This design was run with modified .lib files in place of the original ASAP7 PDK's. Gate delays, capacitances and power were changed (see the excerpt below), so these are not the results of the original ASAP7. The PDK's .lef, .gds and wire RC files are unchanged.

### src/rtl/retospect_cfg_loader.sv
// Byte-fed loader for a serial configuration chain: shifts CHAIN_LEN bits out
// LSB first while capturing the chain tail into readback bytes.
module retospect_cfg_loader #(
  parameter int CHAIN_LEN = 498,
  parameter int CNT_W     = 9
) (
  input  logic       clk,
  input  logic       reset,
  input  logic       start,
  input  logic [7:0] byte_data,
  input  logic       byte_valid,
  output logic       byte_ready,
  output logic       cfg_en,
  output logic       cfg_bs,
  input  logic       cfg_ret,
  output logic [7:0] rb_data,
  output logic       rb_valid,
  output logic       busy,
  output logic       done
);

  typedef enum logic [1:0] {IDLE, LOAD, SHIFT, FIN} state_t;

  localparam logic [CNT_W-1:0] LAST_BIT = CNT_W'(CHAIN_LEN - 1);

  state_t           state_q, state_d;
  logic [7:0]       shift_q, shift_d;
  logic [CNT_W-1:0] bits_sent_q, bits_sent_d;
  logic [3:0]       rb_idx_q, rb_idx_d;
  logic [7:0]       rb_acc_q, rb_acc_d;
  logic [7:0]       rb_data_q, rb_data_d;
  logic             rb_valid_q, rb_valid_d;
  logic             cfg_en_q, cfg_en_d;
  logic             cfg_bs_q, cfg_bs_d;
  logic             byte_ready_q, byte_ready_d;
  logic             busy_q, busy_d;
  logic             done_q, done_d;

  logic             last_bit;
  logic [7:0]       acc_next;

  // A byte ends after its 8th bit or when the chain is full, whichever is first;
  // that also truncates the final byte so its unused upper bits never shift out.
  assign last_bit = (rb_idx_q == 4'd7) || (bits_sent_q == LAST_BIT);
  assign acc_next = rb_acc_q | (8'(cfg_ret) << rb_idx_q[2:0]);

  always_comb begin
    state_d     = state_q;
    shift_d     = shift_q;
    bits_sent_d = bits_sent_q;
    rb_idx_d    = rb_idx_q;
    rb_acc_d    = rb_acc_q;
    rb_data_d   = rb_data_q;
    rb_valid_d  = 1'b0;

    case (state_q)
      IDLE: begin
        if (start) begin
          state_d     = LOAD;
          bits_sent_d = '0;
          rb_idx_d    = '0;
          rb_acc_d    = '0;
        end
      end
      LOAD: begin
        if (byte_valid) begin
          shift_d = byte_data;
          state_d = SHIFT;
        end
      end
      SHIFT: begin
        shift_d     = shift_q >> 1;
        bits_sent_d = bits_sent_q + CNT_W'(1);
        if (last_bit) begin
          rb_data_d  = acc_next;
          rb_valid_d = 1'b1;
          rb_idx_d   = '0;
          rb_acc_d   = '0;
          state_d    = (bits_sent_q == LAST_BIT) ? FIN : LOAD;
        end else begin
          rb_idx_d = rb_idx_q + 4'd1;
          rb_acc_d = acc_next;
        end
      end
      FIN: state_d = IDLE;
      default: state_d = IDLE;
    endcase

    // Outputs are decoded from the next state so the registered copies line up
    // with the state they describe.
    cfg_en_d     = (state_d == SHIFT);
    cfg_bs_d     = shift_d[0];
    byte_ready_d = (state_d == LOAD);
    busy_d       = (state_d != IDLE);
    done_d       = (state_d == FIN);
  end

  always_ff @(posedge clk or posedge reset) begin
    if (reset) begin
      state_q      <= IDLE;
      shift_q      <= '0;
      bits_sent_q  <= '0;
      rb_idx_q     <= '0;
      rb_acc_q     <= '0;
      rb_data_q    <= '0;
      rb_valid_q   <= 1'b0;
      cfg_en_q     <= 1'b0;
      cfg_bs_q     <= 1'b0;
      byte_ready_q <= 1'b0;
      busy_q       <= 1'b0;
      done_q       <= 1'b0;
    end else begin
      state_q      <= state_d;
      shift_q      <= shift_d;
      bits_sent_q  <= bits_sent_d;
      rb_idx_q     <= rb_idx_d;
      rb_acc_q     <= rb_acc_d;
      rb_data_q    <= rb_data_d;
      rb_valid_q   <= rb_valid_d;
      cfg_en_q     <= cfg_en_d;
      cfg_bs_q     <= cfg_bs_d;
      byte_ready_q <= byte_ready_d;
      busy_q       <= busy_d;
      done_q       <= done_d;
    end
  end

  assign byte_ready = byte_ready_q;
  assign cfg_en     = cfg_en_q;
  assign cfg_bs     = cfg_bs_q;
  assign rb_data    = rb_data_q;
  assign rb_valid   = rb_valid_q;
  assign busy       = busy_q;
  assign done       = done_q;

endmodule

### config.mk
export PLATFORM = asap7
export DESIGN_NAME = retospect_cfg_loader
export DESIGN_NICKNAME = d
export VERILOG_FILES = /design/src/rtl/retospect_cfg_loader.sv
export SDC_FILE = /design/constraint.sdc
export NUM_CORES = 1
export LEC_CHECK = 0
export BUFFER_PORTS_ARGS = -buffer_cell BUFx2_ASAP7_75t_R
export CAP_MARGIN = 10
export CORE_MARGIN = 1.5
export CORE_UTILIZATION = 35
export CORNER = TC
export CTS_BUF_LIST = BUFx16f_ASAP7_75t_R
export CTS_CLUSTER_SIZE = 40
export DETAILED_ROUTE_END_ITERATION = 16
export PLACE_DENSITY = 0.58
export SLEW_MARGIN = 20
export SYNTH_ARGS = -nofsm -noshare
export SYNTH_HDL_FRONTEND = slang
export SYNTH_SLANG_ARGS = --single-unit
export TC_NLDM_LIB_FILES = /design/modified/asap7sc7p5t_AO_RVT_TT_nldm_211120.lib /design/modified/asap7sc7p5t_INVBUF_RVT_TT_nldm_220122.lib /design/modified/asap7sc7p5t_OA_RVT_TT_nldm_211120.lib /design/modified/asap7sc7p5t_SIMPLE_RVT_TT_nldm_211120.lib /design/modified/asap7sc7p5t_SEQ_RVT_TT_nldm_220123.lib
### constraint.sdc
# times in ps, capacitances in fF
create_clock -name clk -period 670 [get_ports clk]
set_input_delay 134 -clock clk [delete_from_list [all_inputs] [get_ports clk]]
set_output_delay 134 -clock clk [all_outputs]
set_load 0.5 [all_outputs]
### asap7_excerpts/config.mk
# Excerpt of asap7/config.mk
# A value set with ?= is a default, which the design's own settings replace.
export DONT_USE_CELLS          = *x1p*_ASAP7* *xp*_ASAP7*
export DONT_USE_CELLS          += SDF* ICG*
export IO_PLACER_H             ?= M4
export IO_PLACER_V             ?= M5
export PLACE_DENSITY ?= 0.60
export MIN_ROUTING_LAYER       ?= M2
export MIN_CLK_ROUTING_LAYER   ?= M4
export MAX_ROUTING_LAYER       ?= M7
### asap7_excerpts/tech.lef
# Excerpt of asap7/lef/asap7_tech_1x_201209.lef
LAYER M1
  TYPE ROUTING ;
  DIRECTION VERTICAL ;
  PITCH 0.036 ;
  WIDTH 0.018 ;
END M1
LAYER M2
  TYPE ROUTING ;
  DIRECTION HORIZONTAL ;
  WIDTH 0.018 ;
  PITCH 0.045 0.036 ;
END M2
LAYER M3
  TYPE ROUTING ;
  DIRECTION VERTICAL ;
  PITCH 0.036 ;
  WIDTH 0.018 ;
END M3
LAYER M4
  TYPE ROUTING ;
  DIRECTION HORIZONTAL ;
  PITCH 0.048 ;
  WIDTH 0.024 ;
END M4
LAYER M5
  TYPE ROUTING ;
  DIRECTION VERTICAL ;
  PITCH 0.048 ;
  WIDTH 0.024 ;
END M5
LAYER M6
  TYPE ROUTING ;
  DIRECTION HORIZONTAL ;
  PITCH 0.064 ;
  WIDTH 0.032 ;
END M6
LAYER M7
  TYPE ROUTING ;
  DIRECTION VERTICAL ;
  PITCH 0.064 ;
  WIDTH 0.032 ;
  TYPE ROUTING ;
  DIRECTION VERTICAL ;
END M7
# Excerpt of asap7/lef/asap7sc7p5t_28_R_1x_220121a.lef
SITE asap7sc7p5t
  CLASS CORE ;
  SIZE 0.054 BY 0.270 ;
END asap7sc7p5t
### asap7_excerpts/setRC.tcl
# Excerpt of asap7/setRC.tcl
# Resistance in kohm and capacitance in fF, per um of wire. Final timing uses extracted values instead.
set_layer_rc -layer M2 -resistance 4.62311E-02 -capacitance 1.84542E-01
set_layer_rc -layer M3 -resistance 3.63251E-02 -capacitance 1.53955E-01
set_layer_rc -layer M4 -resistance 2.03083E-02 -capacitance 1.89434E-01
set_layer_rc -layer M5 -resistance 1.93005E-02 -capacitance 1.71593E-01
set_layer_rc -layer M6 -resistance 1.18619E-02 -capacitance 1.76146E-01
set_layer_rc -layer M7 -resistance 1.25311E-02 -capacitance 1.47030E-01
set_wire_rc -signal -resistance 3.23151E-02 -capacitance 1.73323E-01
set_wire_rc -clock -resistance 5.13971E-02 -capacitance 1.44549E-01
### asap7_excerpts/modified/cells.lib
/* modified .lib: these are not the original PDK's values */
/* An excerpt, not the whole library; the values are the modified ones that the flow read. Cells:
   for some kinds of gate, the type with the most total area after synthesis of the first run. Some
   cells of the worst setup path after layout of the first run are included. Some of that path's
   arcs have their delay table, with only the index points near the path's slews and loads. Further
   tables are examples, with their first few index points only. All files have the units and
   conditions of the first. Other cells, attributes and tables are omitted. */
/* /design/modified/asap7sc7p5t_AO_RVT_TT_nldm_211120.lib (modified) */
library (asap7sc7p5t_AO_RVT_TT_nldm_211120) {
  delay_model : table_lookup;
  capacitive_load_unit (1,ff);
  leakage_power_unit : "1pW";
  time_unit : "1ps";
  voltage_unit : "1V";
  nom_voltage : 0.7;
  lu_table_template (delay_template_7x7_x1) {
    variable_1 : input_net_transition;
    variable_2 : total_output_net_capacitance;
  }
  power_lut_template (power_template_7x7_x1) {
    variable_1 : input_transition_time;
    variable_2 : total_output_net_capacitance;
  }
  cell (AO21x1_ASAP7_75t_R) {
    area : 0.08748;
    leakage_power () {
      value : 138.32;
    }
    pin (Y) {
      direction : output;
      function : "(A1 * A2) + (B)";
      timing () {
        related_pin : "A1";
        timing_sense : positive_unate;
        timing_type : combinational;
        cell_rise (delay_template_7x7_x1) {
          index_1 ("5, 10, 20");
          index_2 ("0.72, 1.44, 2.88");
          values ( \
            "30.6279, 36.6393, 47.5628", \
            "32.663, 38.6715, 49.585", \
            "36.4013, 42.4162, 53.3518" \
          );
        }
      }
      internal_power () {
        related_pin : "B";
        when : "(!A1 * !A2)";
        rise_power (power_template_7x7_x1) {
          index_1 ("5, 10");
          index_2 ("0.72, 1.44");
          values ( \
            "0.159694, 0.166099", \
            "0.153121, 0.159164" \
          );
        }
      }
    }
    pin (A1) {
      direction : input;
      capacitance : 0.67279;
    }
    pin (A2) {
      direction : input;
      capacitance : 0.689724;
    }
    pin (B) {
      direction : input;
      capacitance : 0.690592;
    }
  }
}
/* /design/modified/asap7sc7p5t_INVBUF_RVT_TT_nldm_220122.lib (modified) */
library (asap7sc7p5t_INVBUF_RVT_TT_nldm_211120) {
  lu_table_template (delay_template_7x7_x1) {
    variable_1 : input_net_transition;
    variable_2 : total_output_net_capacitance;
  }
  power_lut_template (power_template_7x7_x1) {
    variable_1 : input_transition_time;
    variable_2 : total_output_net_capacitance;
  }
  cell (BUFx3_ASAP7_75t_R) {
    area : 0.08748;
    leakage_power () {
      value : 167.802;
    }
    pin (Y) {
      direction : output;
      function : "A";
      timing () {
        related_pin : "A";
        timing_sense : positive_unate;
        timing_type : combinational;
        cell_rise (delay_template_7x7_x1) {
          index_1 ("5, 10, 20");
          index_2 ("1.44, 2.88");
          values ( \
            "24.5374, 28.3888", \
            "27.3728, 31.205", \
            "32.6389, 36.433" \
          );
        }
      }
    }
    pin (A) {
      direction : input;
      capacitance : 0.679957;
    }
  }
  cell (INVx1_ASAP7_75t_R) {
    area : 0.04374;
    leakage_power () {
      value : 56.2747;
    }
    pin (Y) {
      direction : output;
      function : "!A";
      timing () {
        related_pin : "A";
        timing_sense : negative_unate;
        timing_type : combinational;
        cell_rise (delay_template_7x7_x1) {
          index_1 ("40, 80, 160");
          index_2 ("5.76, 11.52");
          values ( \
            "46.7554, 73.1402", \
            "63.5539, 91.2052", \
            "87.4818, 124.137" \
          );
        }
      }
      internal_power () {
        related_pin : "A";
        rise_power (power_template_7x7_x1) {
          index_1 ("5, 10, 20");
          index_2 ("0.72, 1.44, 2.88");
          values ( \
            "0.211542, 0.217077, 0.220816", \
            "0.202252, 0.207474, 0.209073", \
            "0.198995, 0.202296, 0.208857" \
          );
        }
      }
    }
    pin (A) {
      direction : input;
      capacitance : 0.681921;
    }
  }
}
/* /design/modified/asap7sc7p5t_OA_RVT_TT_nldm_211120.lib (modified) */
library (asap7sc7p5t_OA_RVT_TT_nldm_211120) {
  lu_table_template (delay_template_7x7_x1) {
    variable_1 : input_net_transition;
    variable_2 : total_output_net_capacitance;
  }
  cell (OA21x2_ASAP7_75t_R) {
    area : 0.10206;
    leakage_power () {
      value : 103.137;
    }
    pin (Y) {
      direction : output;
      function : "(A1 * B) + (A2 * B)";
      timing () {
        related_pin : "A2";
        timing_sense : positive_unate;
        timing_type : combinational;
        cell_fall (delay_template_7x7_x1) {
          index_1 ("80, 160, 320");
          index_2 ("1.44, 2.88");
          values ( \
            "57.525, 62.4798", \
            "73.7527, 79.0762", \
            "95.7821, 101.78" \
          );
        }
      }
    }
    pin (A1) {
      direction : input;
      capacitance : 0.587965;
    }
    pin (A2) {
      direction : input;
      capacitance : 0.619984;
    }
    pin (B) {
      direction : input;
      capacitance : 0.607013;
    }
  }
}
/* /design/modified/asap7sc7p5t_SIMPLE_RVT_TT_nldm_211120.lib (modified) */
library (asap7sc7p5t_SIMPLE_RVT_TT_nldm_211120) {
  lu_table_template (delay_template_7x7_x1) {
    variable_1 : input_net_transition;
    variable_2 : total_output_net_capacitance;
  }
  cell (AND3x1_ASAP7_75t_R) {
    area : 0.08748;
    leakage_power () {
      value : 119.904;
    }
    pin (Y) {
      direction : output;
      function : "(A * B * C)";
      timing () {
        related_pin : "B";
        timing_sense : positive_unate;
        timing_type : combinational;
        cell_rise (delay_template_7x7_x1) {
          index_1 ("80, 160");
          index_2 ("5.76, 11.52");
          values ( \
            "117.973, 164.433", \
            "134.802, 181.391" \
          );
        }
      }
    }
    pin (A) {
      direction : input;
      capacitance : 0.62514;
    }
    pin (B) {
      direction : input;
      capacitance : 0.586196;
    }
    pin (C) {
      direction : input;
      capacitance : 0.585427;
    }
  }
  cell (NAND2x1_ASAP7_75t_R) {
    area : 0.08748;
    leakage_power () {
      value : 65.6896;
    }
    pin (Y) {
      direction : output;
      function : "(!A) + (!B)";
      timing () {
        related_pin : "A";
        timing_sense : negative_unate;
        timing_type : combinational;
        cell_rise (delay_template_7x7_x1) {
          index_1 ("5, 10, 20");
          index_2 ("0.72, 1.44, 2.88");
          values ( \
            "13.3865, 17.2103, 24.6684", \
            "15.5993, 19.5487, 26.9819", \
            "20.3184, 24.1933, 31.7186" \
          );
        }
      }
    }
    pin (A) {
      direction : input;
      capacitance : 0.92087;
    }
    pin (B) {
      direction : input;
      capacitance : 0.921008;
    }
  }
  cell (NOR2x1_ASAP7_75t_R) {
    area : 0.08748;
    pin (Y) {
      direction : output;
      function : "(!A * !B)";
      timing () {
        related_pin : "B";
        timing_sense : negative_unate;
        timing_type : combinational;
        cell_fall (delay_template_7x7_x1) {
          index_1 ("80, 160, 320");
          index_2 ("1.44, 2.88, 5.76");
          values ( \
            "43.0944, 58.2733, 80.8463", \
            "57.8533, 78.5042, 109.71", \
            "78.1599, 105.718, 148.509" \
          );
        }
      }
    }
    pin (A) {
      direction : input;
      capacitance : 1.20163;
    }
    pin (B) {
      direction : input;
      capacitance : 1.22062;
    }
  }
  cell (NOR3x1_ASAP7_75t_R) {
    area : 0.16038;
    leakage_power () {
      value : 53.401;
    }
    pin (Y) {
      direction : output;
      function : "(!A * !B * !C)";
    }
    pin (A) {
      direction : input;
      capacitance : 1.57901;
    }
    pin (B) {
      direction : input;
      capacitance : 1.53385;
    }
    pin (C) {
      direction : input;
      capacitance : 1.48224;
    }
  }
  cell (OR2x2_ASAP7_75t_R) {
    area : 0.08748;
    leakage_power () {
      value : 147.182;
    }
    pin (Y) {
      direction : output;
      function : "(A) + (B)";
      timing () {
        related_pin : "A";
        timing_sense : positive_unate;
        timing_type : combinational;
        cell_rise (delay_template_7x7_x1) {
          index_1 ("5, 10");
          index_2 ("1.44, 2.88, 5.76");
          values ( \
            "25.2316, 29.8324, 38.0627", \
            "27.6375, 32.26, 40.4941" \
          );
        }
      }
    }
    pin (A) {
      direction : input;
      capacitance : 0.613128;
    }
    pin (B) {
      direction : input;
      capacitance : 0.630124;
    }
  }
  cell (TIEHIx1_ASAP7_75t_R) {
    area : 0.04374;
    leakage_power () {
      value : 0.920675;
    }
    pin (H) {
      direction : output;
      function : "1";
    }
  }
  cell (XOR2x2_ASAP7_75t_R) {
    area : 0.16038;
    leakage_power () {
      value : 172.292;
    }
    pin (Y) {
      direction : output;
      function : "(A * !B) + (!A * B)";
      timing () {
        related_pin : "A";
        timing_sense : positive_unate;
        timing_type : combinational;
        when : "!B";
        cell_rise (delay_template_7x7_x1) {
          index_1 ("5, 10");
          index_2 ("1.44, 2.88, 5.76");
          values ( \
            "28.6687, 33.5308, 41.8636", \
            "30.17, 35.0287, 43.3614" \
          );
        }
      }
    }
    pin (A) {
      direction : input;
      capacitance : 0.745878;
    }
    pin (B) {
      direction : input;
      capacitance : 0.787345;
    }
  }
}
/* /design/modified/asap7sc7p5t_SEQ_RVT_TT_nldm_220123.lib (modified) */
library (asap7sc7p5t_SEQ_RVT_TT_nldm_220123) {
  lu_table_template (delay_template_7x7) {
    variable_1 : input_net_transition;
    variable_2 : total_output_net_capacitance;
  }
  power_lut_template (passive_power_template_7x1) {
    variable_1 : input_transition_time;
  }
  cell (DFFASRHQNx1_ASAP7_75t_R) {
    area : 0.37908;
    leakage_power () {
      value : 251.043;
    }
    pin (QN) {
      direction : output;
      function : "IQN";
      timing () {
        related_pin : "CLK";
        timing_sense : non_unate;
        timing_type : rising_edge;
        cell_fall (delay_template_7x7) {
          index_1 ("10, 20");
          index_2 ("5.76, 11.52, 23.04");
          values ( \
            "157.335, 198.629, 272.685", \
            "163.759, 205.056, 279.114" \
          );
        }
      }
    }
    pin (CLK) {
      direction : input;
      capacitance : 0.564737;
      internal_power () {
        when : "(!D * !RESETN * !SETN * !QN)";
        rise_power (passive_power_template_7x1) {
          index_1 ("5, 10");
          values ( \
            "0.480625, 0.475394" \
          );
        }
      }
    }
    pin (D) {
      direction : input;
      capacitance : 0.685248;
    }
    pin (RESETN) {
      direction : input;
      capacitance : 0.902544;
    }
    pin (SETN) {
      direction : input;
      capacitance : 1.31693;
    }
    ff (IQN,IQNN) {
      clear : "!SETN";
      clocked_on : "CLK";
      next_state : "!D";
      preset : "!RESETN";
    }
  }
}
Results with the modified .lib:
---- After elaboration in Yosys (flattened, before gate mapping) ----
Index checks and enable logic that the tools add are counted.
storage, ports and cells
  register bits ........................... 44
  input port bits ......................... 13
  output and inout bits ................... 14
  logic and storage cells ................. 51
operators by class
  $add $sub $neg .......................... 2
  eq/ne operators ......................... 10
  shift operators ......................... 1
  multiplexer cells ....................... 17
  bitwise logic cells ..................... 1
  reduce and logical (&&, ||, !) cells .... 8
operator list
  operator             number
  $pmux 8 s2           2
  $mux 8               3
  $pmux 9 s2           1
  $add 9x1->9 const B  1
  $eq 9x9->1 const B   1
  $mux 9               1
  $eq 2x2->1 const B   4
  $mux 2               4
  $mux 4               2
  $or 8x8->8           1
  $pmux 2 s4           1
  $pmux 4 s2           1
  $shl 1x3->8          1
  $reduce_and 2->1     3
  $reduce_bool 2->1    3
  $add 4x1->4 const B  1
  $eq 2x1->1 const B   2
  $eq 4x3->1 const B   1
  $ne 2x2->1 const B   2
  $logic_not 2->1      1
  $mux 1               2
  $logic_or 1x1->1     1

---- Longest topological paths before layout ----
Gate-level depths: netlist of the first run.
  word-level depth ........................ 5
  depth in mapped cells ................... 7
  gate-level depth less buffers ........... 5

---- Worst setup path after synthesis of the first run ----
No wires, ideal clock.
  path type ............................... reg2reg
  start point ............................. register bits_sent_q[4]
  end point ............................... register rb_data_q[3], in the netlist rb_data[3]
  library setup time ...................... 48.0 ps
  arrival ................................. 412.8 ps
  required time ........................... 622.0 ps
  slack ................................... 209.1 ps
  cell stages (with the launch flop) ...... 6
  path buffers ............................ 1
  period minus slack after synthesis ...... 460.9 ps
  cells stage by stage .................... DFFASRHQNx1 -> OR4x2 -> OR3x1 -> BUFx3 -> OA211x2 -> AOI21x1
between the ends
  word-level cells in the longest chain between the ends .. 3
RTL lines
  element                            RTL line  text
  from (decl)                        28        logic [CNT_W-1:0] bits_sent_q, bits_sent_d;
  from (signal assigned)             115       bits_sent_q <= bits_sent_d;
  $eq 9x9->1                         44        assign last_bit = (rb_idx_q == 4'd7) || (bits_sent_q == LAST_BIT);
  $logic_or 1x1->1                   44
  $reduce_and 2->1 (no source line)  n/a
  to (signal assigned)               118       rb_data_q <= rb_data_d;
  to (decl)                          31        logic [7:0] rb_data_q, rb_data_d;
No other way between the ends.
A chain may end at the register's enable or synchronous reset.

---- Worst setup path in the final report of the first run ----
  start point ............................. register state_q[0]
  end point ............................... register shift_q[1]
between the ends
  word-level cells in the longest chain between the ends .. 3
  elaborated cells on any way between the ends .. 6
  those cells by class .................... eq/ne (3); mux (1); reduce/logical (2)
RTL lines
  element                                                                  RTL line  text
  from (decl)                                                              26        state_t state_q, state_d;
  from (signal assigned)                                                   113       state_q <= state_d;
  $eq 2x1->1 / $eq 2x2->1 (equally long branches)                          56        case (state_q)
  $ne 2x2->1 (no source line) / $reduce_bool 2->1 (equally long branches)  n/a
  $reduce_and 2->1 (no source line)                                        n/a
  to (signal assigned)                                                     114       shift_q <= shift_d;
  to (decl)                                                                27        logic [7:0] shift_q, shift_d;
Several ways; a longest one is shown, not always the timed one.

---- Cells and area after synthesis of the first run, for the excerpt's cell types ----
cells by type
  cell type                      number  area (um^2)
  DFFASRHQNx1                    44      16.680
  AO21x1                         23      2.012
  INVx1                          37      1.618
  OA21x2                         14      1.429
  AND3x1                         15      1.312
  OR2x2                          13      1.137
  NAND2x1                        8       0.700
  BUFx3                          6       0.525
  NOR3x1                         3       0.481
  NOR2x1                         3       0.262
  XOR2x2                         1       0.160
  TIEHIx1                        1       0.044
  types not in the excerpt (19)  77      8.588
  all cells                      245     34.948

---- Cell delays on the worst setup path of the routed design of the first run ----
Extracted parasitics: loads include the wires, and delays are computed at the effective capacitance, not at the whole load.
launch
  path type ............................... reg2reg
  clock arrival at the launching flip-flop .. 69.5 ps
arc by arc
  cell type    arc        edge in and out  input wire delay (ps)  slew at the input (ps)  fanout  load (fF)  arc delay (ps)
  DFFASRHQNx1  CLK to QN  rise to fall     0.0                    19.7                    8       5.93       164.7
  INVx1        A to Y     fall to rise     0.1                    112.1                   8       6.69       77.7
  AND3x1       B to Y     rise to rise     1.1                    97.9                    10      8.64       144.0
  NOR2x1       B to Y     rise to fall     1.8                    170.4                   7       5.10       104.7
  OA21x2       A2 to Y    fall to fall     0.3                    130.7                   1       0.73       65.3
end of the path
  arrival ................................. 629.1 ps
  required time ........................... 729.7 ps
  slack ................................... 100.5 ps

Results with the modified .lib:
==> results of run 1 <==
==> power breakdown <==
group,internal (W),switching (W)
Clock,0.0000827,0.0000388
Combinational,0.0000735,0.0000737
Sequential,0.000155,0.0000126
Total,0.000312,0.000125
==> per-stage QoR <==
stage | instances | instance area (µm²) | util [%] | hold slack [ps]
finish | 388 | 42.5 | 44.1 | 56.6
global route | 388 | 42.5 | 44.1 | 57.7
CTS | 388 | 42.5 | 44.1 | 57.6
detailed placement | 380 | 40.2 | 41.6 | 111
global placement | 380 | 40.2 | 41.6 | 109
floorplan | 288 | 36.8 | - | 107
==> worst paths after layout <==
check	slack, ps	cells after the start	end
min reg2reg	111	1	shift_q[7]
max	101	4	shift_q[1]
max in group asynchronous	462	3	bits_sent_q[7]
max reg2reg	101	4	shift_q[1]
min	57	2	rb_data[1]
min in group clk	111	1	shift_q[7]
==> synth_stat cells <==
cell          n
OA211x2      11
TIEHIx1       1
OA31x2        3
BUFx2         5
XOR2x2        1
NAND2x1       8
AND2x2        6
OA21x2       14
OAI21x1       2
INVx2         1
NAND3x1       2
BUFx6f        3
AO32x1        2
OR4x1         6
AOI21x1      16
AND4x1        2
OR4x2         1
OAI22x1       1
AND5x1        1
DFFASRHQNx1  44
OR3x1        12
AO21x1       23
INVx1        37
INVx5         1
NOR3x1        3
AND2x4        1
AND3x1       15
OR5x1         1
OR2x2        13
BUFx3         6
NOR2x1        3
==> critical path: cells and delay by family (launching register included) <==
| family | cells | cell delay (ps) |
|---|---|---|
| DFF | 1 | 165 |
| AOI/OAI and AO/OA | 1 | 65 |
| buffers and inverters | 1 | 78 |
| and+or+nand+nor | 2 | 249 |
==> final cells by class <==
type / count / share of cell area [%]
Clock buffer: 6 / 4.52
Clock inverter: 2 / 0.960
Inverter: 39 / 4.22
Multi-Input combinational cell: 147 / 35.5
Sequential cell: 44 / 39.2
Tap cell: 72 / 4.93
Tie cell: 44 / 4.52
Timing Repair Buffer: 34 / 6.10
==> registers in the layout (all words and copies together) (netlist names), 2 cells and up <==
register / cells
bits_sent_q: 9
rb_acc_q: 8
rb_data: 8
shift_q: 8
rb_idx_q: 4
state_q: 2
==> layer usage <==
layer / vias up / routed length, µm
M3: 112 / 318
M1: 923 / -
M6: 0 / 0
M2: 1355 / 267
M5: 0 / 18
M7: - / 0
M4: 23 / 46
==> cells by family (layout without fill, tap and decap cells) <==
group | after synthesis | in the layout | share of synthesized area, %
flops | 44 | 44 | 47.7
compound gates | 72 | 72 | 22.5
buf+inv | 53 | 81 | 8.89
simple gates | 74 | 74 | 20.3
xor+xnor | 1 | 1 | 0.459
other cells | 1 | 44 | 0.125
==> flow_metrics.env, run 1 <==
export IMPL_setup_ws_ps=101
export IMPL_slew_headroom_pct=27.5
export IMPL_multi_input_area_um2=15.1
export IMPL_drv_slew=0
export IMPL_pin_count=27
export IMPL_hold_class="in2async"
export IMPL_drive_gt1_share_pct=30.1
export IMPL_routed_wl_um=650
export IMPL_numCtsBuffers=5
export IMPL_cts_htree_levels=2
export IMPL_ys_ff_latch=44
export IMPL_clock_latency_ps=70
export IMPL_grt_pass1_vias=2235
export IMPL_vias_per_cell=6.22
export IMPL_fin_setup_tns_ps=0
export IMPL_core_area_um2=96.6
export IMPL_p_leak_nw=28.3
export IMPL_vias=2413
export IMPL_worstPathMaxFanout=10
export IMPL_cts_resized=0
export IMPL_num_rows=36
export IMPL_use_m4_pct=1.76
export IMPL_timing_fmax_ghz=1.76
export IMPL_crit_path_end_kind="register"
export IMPL_maxCapViolations=0
export IMPL_syn_area_um2=34.9
export IMPL_max_stage_delay_ps=165
export IMPL_rsz0062_at_grt="false"
export IMPL_gp_congestion=0.528
export IMPL_synth_top_cell_area_share_pct=47.7
export IMPL_worstPathArrival_ps=629
export IMPL_cp_data_required_time_ps=730
export IMPL_skew_ps=4.38
export IMPL_startpoint="state_q[0]"
export IMPL_first_pass_iters=3
export IMPL_hold_viol=0
export IMPL_initial_core_util_pct=36.2
export IMPL_yosys_warnings=1
export IMPL_avgSynthCellArea_um2=0.143
export IMPL_grt_first_pass_wirelength_um=1060
export IMPL_die_x_um=13.0
export IMPL_die_h_um=13.0
export IMPL_drtIter0Drc=69
export IMPL_status="complete, no violations"
export IMPL_critPathSlowestCell="DFFASRHQNx1"
export IMPL_r2r_start="state_q[0]"
export IMPL_postRouteAntennaNets=0
export IMPL_peakVddDrop_uv=2550
export IMPL_fin_crit_sh_pct=85.0
export IMPL_tightest_slew_ps=232
export IMPL_synth_area_top_cells="DFFASRHQNx1 (48%), AO21x1 (5.8%), AOI21x1 (5.3%)"
export IMPL_design_die_area_um2=169
export IMPL_port_buffers=26
export IMPL_yosysSeqAreaShare_pct=47.7
export IMPL_fin_crit_ps=569
export IMPL_grt_max_degree=32
export IMPL_synth_largest_area_cell="DFFASRHQNx1"
export IMPL_p_per_area_nw_per_um2=10300
export IMPL_n_antenna_cell=0
export IMPL_setup_viol=0
export IMPL_final_seq_area_um2=16.7
export IMPL_most_common_layout_cells="DFFASRHQNx1 (44), TIEHIx1 (44), INVx1 (36)"
export IMPL_cts_hold_fix_buffers=0
export IMPL_cts_clk_slew_worst_paths_ps=21
export IMPL_track_usage_pct=4.91
export IMPL_power_w=0.000437
export IMPL_cts_root_buf="BUFx16f"
export IMPL_nFillCells=487
export IMPL_wl_per_cell_um=1.68
export IMPL_syn_inst=245
export IMPL_clockBufferDepth=2
export IMPL_grtUsagem2_pct=11.4
export IMPL_critical_path_class="reg2reg"
export IMPL_synthDistinctLibCells=31
export IMPL_tritoncts="built"
export IMPL_clock_sinks=44
export IMPL_post_cts_setup_buffers=0
export IMPL_place_ws_ps=108
export IMPL_top_usage_layer="M2"
export IMPL_start_kind="register"
export IMPL_syn_to_final_growth_pct=21.7
export IMPL_grt_overflow_total=0
export IMPL_post_route_drc_count=0
export IMPL_cp_cell_sequence="INVx1, AND3x1, NOR2x1, OA21x2"
export IMPL_final_nets=328
export IMPL_hpwl_um=475
export IMPL_m3_usage_pct=9.67
Power figures use the tool's default switching activity.
==> run 2: changes to the inputs <==
==> constraint.sdc (replaced) <==
# times in ps, capacitances in fF
create_clock -name clk -period 525 [get_ports clk]
set_input_delay 105 -clock clk [delete_from_list [all_inputs] [get_ports clk]]
set_output_delay 105 -clock clk [all_outputs]
set_load 0.5 [all_outputs]
Results with the modified .lib:
==> flow_metrics.env, run 2 (synthesized netlist as in run 1, its figures left out) <==
export IMPL_n_antenna_cell=0
export IMPL_cp_cell_sequence="OR4x2, OR3x1, AO21x2, AOI21x1"
export IMPL_tightest_slew_ps=205
export IMPL_wl_m2_um=284
export IMPL_fin_area_um2=42.8
export IMPL_stdcell_count=396
export IMPL_clock_sinks=44
export IMPL_hold_viol=0
export IMPL_die_h_um=13.0
export IMPL_tritoncts="built"
export IMPL_critPathSlowestCell="DFFASRHQNx1"
export IMPL_vias=2368
export IMPL_most_common_layout_cells="DFFASRHQNx1 (44), TIEHIx1 (44), INVx1 (36)"
export IMPL_dpl_cell_count=388
export IMPL_wl_per_cell_um=1.69
export IMPL_die_x_um=13.0
export IMPL_hpwl_um=488
export IMPL_setup_viol=0
export IMPL_pin_count=27
export IMPL_worstPathMaxFanout=8
export IMPL_cp_data_required_time_ps=551
export IMPL_r2r_start="bits_sent_q[5]"
export IMPL_dpl_cell_area_um2=40.9
export IMPL_cts_clk_slew_worst_paths_ps=21
export IMPL_cp_num_buf_inv=0
export IMPL_crit_path_end_kind="register"
export IMPL_grt_first_pass_wirelength_um=1070
export IMPL_fin_setup_tns_ps=0
export IMPL_startpoint="bits_sent_q[5]"
export IMPL_top_register="bits_sent_q"
export IMPL_track_usage_pct=4.97
export IMPL_drtIter0Drc=24
export IMPL_fin_crit_sh_pct=92.1
export IMPL_route_m3_wl_um=326
export IMPL_design_die_area_um2=169
export IMPL_numCtsBuffers=5
export IMPL_multi_input_area_um2=15.1
export IMPL_route_m4_wl_um=42
export IMPL_critPathTopFamily="compound AO/OA/AOI/OAI gates"
export IMPL_drive_gt1_share_pct=32.1
export IMPL_grt_overflow_total=0
export IMPL_vias_per_cell=5.98
export IMPL_syn_to_final_growth_pct=22.5
export IMPL_clockBufferDepth=2
export IMPL_post_route_drc_count=0
export IMPL_status="complete, no violations"
export IMPL_grt_pass1_vias=2235
export IMPL_peakVddDrop_uv=4700
export IMPL_p_leak_nw=29.2
export IMPL_largest_reg_flops=9
export IMPL_start_kind="register"
export IMPL_maxCapViolations=0
export IMPL_cts_hold_fix_buffers=0
export IMPL_crit_cells=4
export IMPL_p_per_area_nw_per_um2=12800
export IMPL_port_buffers=26
export IMPL_cts_htree_levels=2
export IMPL_rsz0062_at_grt="false"
export IMPL_grt_max_degree=35
export IMPL_routed_top_layer="M5"
export IMPL_nFillCells=496
export IMPL_worstPathArrival_ps=510
export IMPL_slew_headroom_pct=35.9
export IMPL_power_w=0.000548
export IMPL_fin_crit_ps=483
export IMPL_final_util_pct=44.3
export IMPL_skew_ps=5.96
export IMPL_routed_wl_um=670
export IMPL_critical_path_class="reg2reg"
export IMPL_final_nets=336
export IMPL_hold_class="in2async"
export IMPL_num_rows=36
export IMPL_initial_core_util_pct=36.2
export IMPL_clock_latency_ps=72
export IMPL_timing_fmax_ghz=2.07
export IMPL_cts_root_buf="BUFx16f"
export IMPL_final_seq_area_um2=16.7
export IMPL_postRouteAntennaNets=0
export IMPL_r2r_cells=4
export IMPL_first_pass_iters=3
export IMPL_core_area_um2=96.6
export IMPL_drv_slew=0
export IMPL_max_stage_delay_ps=139
export IMPL_gp_congestion=0.545
[run 2: layout make-up]
type | instances | share of cell area [%]
Clock buffer | 5 | 3.75
Clock inverter | 3 | 0.647
Inverter | 39 | 4.19
Multi-Input combinational cell | 147 | 35.4
Sequential cell | 44 | 39.0
Tap cell | 72 | 4.90
Tie cell | 44 | 4.50
Timing Repair Buffer | 42 | 7.70
[run 2: layer usage]
layer / vias to the layer above / global-route usage, %
M1: 939 / -
M2: 1318 / 12.0
M3: 90 / 9.45
M4: 21 / 1.60
M5: 0 / 1.35
M6: 0 / 0
M7: - / 0
[run 2: what timing repair did]
action	in CTS	in global routing
setup buffers	0	0
resized for setup	1	0
setup endpoints to repair	6	0
[run 2: path summary, 6_finish.rpt]
check,end,slack [ps]
worst min register to register,shift_q[7],113
worst min-delay path,rb_data[1],51
worst max register to register,rb_data[4],42
min in group clk,shift_q[4],97
worst max-delay path,rb_data[4],42
max in group asynchronous,rb_idx_q[0],312
[run 2: through the flow]
stage	setup WS (ps)	hold WS, ps
final	41.7	50.5
after global routing	24.1	55.5
after CTS	38.8	51.4
after detailed placement	-6.77	115
after global placement	2.65	109
after floorplan	64.1	107
[run 2: report_power, final]
group          total [W]  leakage [nW]  internal [W]  switching [W]
Sequential      0.000212          6.35      0.000198      0.0000133
Combinational   0.000197          20.4     0.0000984      0.0000987
Clock           0.000140          2.46     0.0000901      0.0000495
Total           0.000548          29.2      0.000387       0.000161
==> run 3: changes to the inputs <==
==> constraint.sdc (replaced) <==
# times in ps, capacitances in fF
create_clock -name clk -period 590 [get_ports clk]
set_input_delay 118 -clock clk [delete_from_list [all_inputs] [get_ports clk]]
set_output_delay 118 -clock clk [all_outputs]
set_load 0.5 [all_outputs]
Results with the modified .lib:
==> flow_metrics.env, run 3 (synthesized netlist as in run 1, its figures left out) <==
export IMPL_status="complete, no violations"
export IMPL_port_buffers=26
export IMPL_cp_num_buf_inv=0
export IMPL_hold_class="in2async"
export IMPL_n_antenna_cell=0
export IMPL_rsz0062_at_grt="false"
export IMPL_p_leak_nw=28.7
export IMPL_num_rows=36
export IMPL_cp_data_required_time_ps=611
export IMPL_dpl_cell_count=384
export IMPL_pin_count=27
export IMPL_stdcell_count=392
export IMPL_die_h_um=13.0
export IMPL_cp_cell_sequence="OR4x2, OR3x1, AO21x1, AOI21x1"
export IMPL_critical_path_class="reg2reg"
export IMPL_tightest_slew_ps=224
export IMPL_r2r_end="rb_data[1]"
export IMPL_peakVddDrop_uv=3520
export IMPL_cts_root_buf="BUFx16f"
export IMPL_clock_sinks=44
export IMPL_vias=2419
export IMPL_final_util_pct=44.1
export IMPL_reg2reg_slack_ps=57
export IMPL_cts_clk_slew_worst_paths_ps=19
export IMPL_cts_resized=0
export IMPL_p_per_area_nw_per_um2=11600
export IMPL_drv_slew=0
export IMPL_timing_fmax_ghz=1.88
export IMPL_largest_reg_flops=9
export IMPL_core_area_um2=96.6
export IMPL_numCtsBuffers=5
export IMPL_cts_htree_levels=2
export IMPL_p_switching_w=0.000140
export IMPL_r2r_start="bits_sent_q[4]"
export IMPL_tritoncts="built"
export IMPL_grt_first_pass_wirelength_um=1120
export IMPL_fin_setup_tns_ps=0
export IMPL_top_register="bits_sent_q"
export IMPL_vias_per_cell=6.17
export IMPL_r2r_cells=4
export IMPL_hpwl_um=495
export IMPL_critPathSlowestCell="DFFASRHQNx1"
export IMPL_wl_per_cell_um=1.72
export IMPL_grt_pass1_vias=2372
export IMPL_clock_latency_ps=70
export IMPL_worstPathArrival_ps=554
export IMPL_setup_viol=0
export IMPL_clock_power_share_pct=26.8
export IMPL_crit_path_end_kind="register"
export IMPL_most_common_layout_cells="DFFASRHQNx1 (44), TIEHIx1 (44), INVx1 (36)"
export IMPL_track_usage_pct=5.10
export IMPL_postRouteAntennaNets=0
export IMPL_gp_congestion=0.529
export IMPL_intPower_w=0.000355
export IMPL_drive_gt1_share_pct=30.9
export IMPL_grt_overflow_total=0
export IMPL_fin_crit_sh_pct=90.3
export IMPL_max_stage_delay_ps=149
export IMPL_die_x_um=13.0
export IMPL_power_frac_seq_pct=38.3
export IMPL_syn_to_final_growth_pct=21.9
export IMPL_maxCapViolations=0
export IMPL_swShare_pct=28.3
export IMPL_grt_max_degree=32
export IMPL_combPwrFrac_pct=34.9
export IMPL_slew_headroom_pct=30.1
export IMPL_post_route_drc_count=0
export IMPL_post_cts_setup_buffers=0
export IMPL_final_nets=332
export IMPL_cts_hold_fix_buffers=0
export IMPL_fin_crit_ps=533
export IMPL_critPathTopFamily="compound AO/OA/AOI/OAI gates"
export IMPL_initial_core_util_pct=36.2
export IMPL_drtIter0Drc=38
export IMPL_hold_viol=0
export IMPL_hold_ws_ps=60.5
export IMPL_first_pass_iters=3
export IMPL_routed_wl_um=674
export IMPL_design_die_area_um2=169
export IMPL_worstPathMaxFanout=8
export IMPL_start_kind="register"
export IMPL_skew_ps=4.32
export IMPL_clockBufferDepth=2
## run 3: cell types whose count changed in the layout (fill, tap and decap cells not counted)
cell / change
AO21x1: +1
AO21x2: -1
BUFx16f: +1
BUFx3: -4
INVx2: +2
INVx4: -2
INVx5: -1
## run 3: through the flow
step	power [W]	instance area, µm²	setup slack, ps
finish	0.000494	42.6	57.2
detailed placement	0.000366	40.6	52.7
global placement	0.000365	40.6	59.2
CTS	0.000497	42.6	54.2
global route	0.000510	42.6	40.0
floorplan	0.000343	36.8	129
## run 3: worst register-to-register path, delay by kind of cell (launching register included)
kind	cells	stage delay [ps]
compound gates	2	181
flops	1	149
simple gates	2	155
## run 3: power groups by stage
stage | Combinational (W) | Sequential [W] | Clock [W]
global placement | 0.000172 | 0.000193 | 0
global route | 0.000182 | 0.000191 | 0.000137
finish | 0.000173 | 0.000189 | 0.000132
floorplan | 0.000152 | 0.000191 | 0
CTS | 0.000173 | 0.000190 | 0.000134
detailed placement | 0.000172 | 0.000193 | 0
## run 3: worst max-delay path by stage
| stage | depth (start not counted) | endpoint | slack, ps | startpoint |
|---|---|---|---|---|
| after floorplan | 5 | rb_data[3] | 129 | bits_sent_q[4] |
| after global placement | 4 | rb_data[1] | 59 | bits_sent_q[4] |
| after detailed placement | 4 | rb_data[1] | 53 | bits_sent_q[4] |
| after CTS | 4 | rb_data[1] | 54 | bits_sent_q[4] |
| after global routing | 4 | rb_data[1] | 40 | bits_sent_q[4] |
| final | 4 | rb_data[1] | 57 | bits_sent_q[4] |
## run 3: layer usage
metal,up-vias,routed length [µm],GRT usage (%)
M1,931,-,-
M2,1358,273,11.8
M3,112,337,10.4
M4,18,45,1.45
M5,0,18,1.15
M6,0,0,0
M7,-,0,0
## run 3: area by class of cell
class	count	area [µm²]
Tie cell	44	1.92
Timing Repair Buffer	38	2.95
Clock inverter	2	0.117
Tap cell	72	2.10
Sequential cell	44	16.7
Multi-Input combinational cell	147	15.1
Inverter	39	1.79
Fill cell	518	54.0
Clock buffer	6	1.92
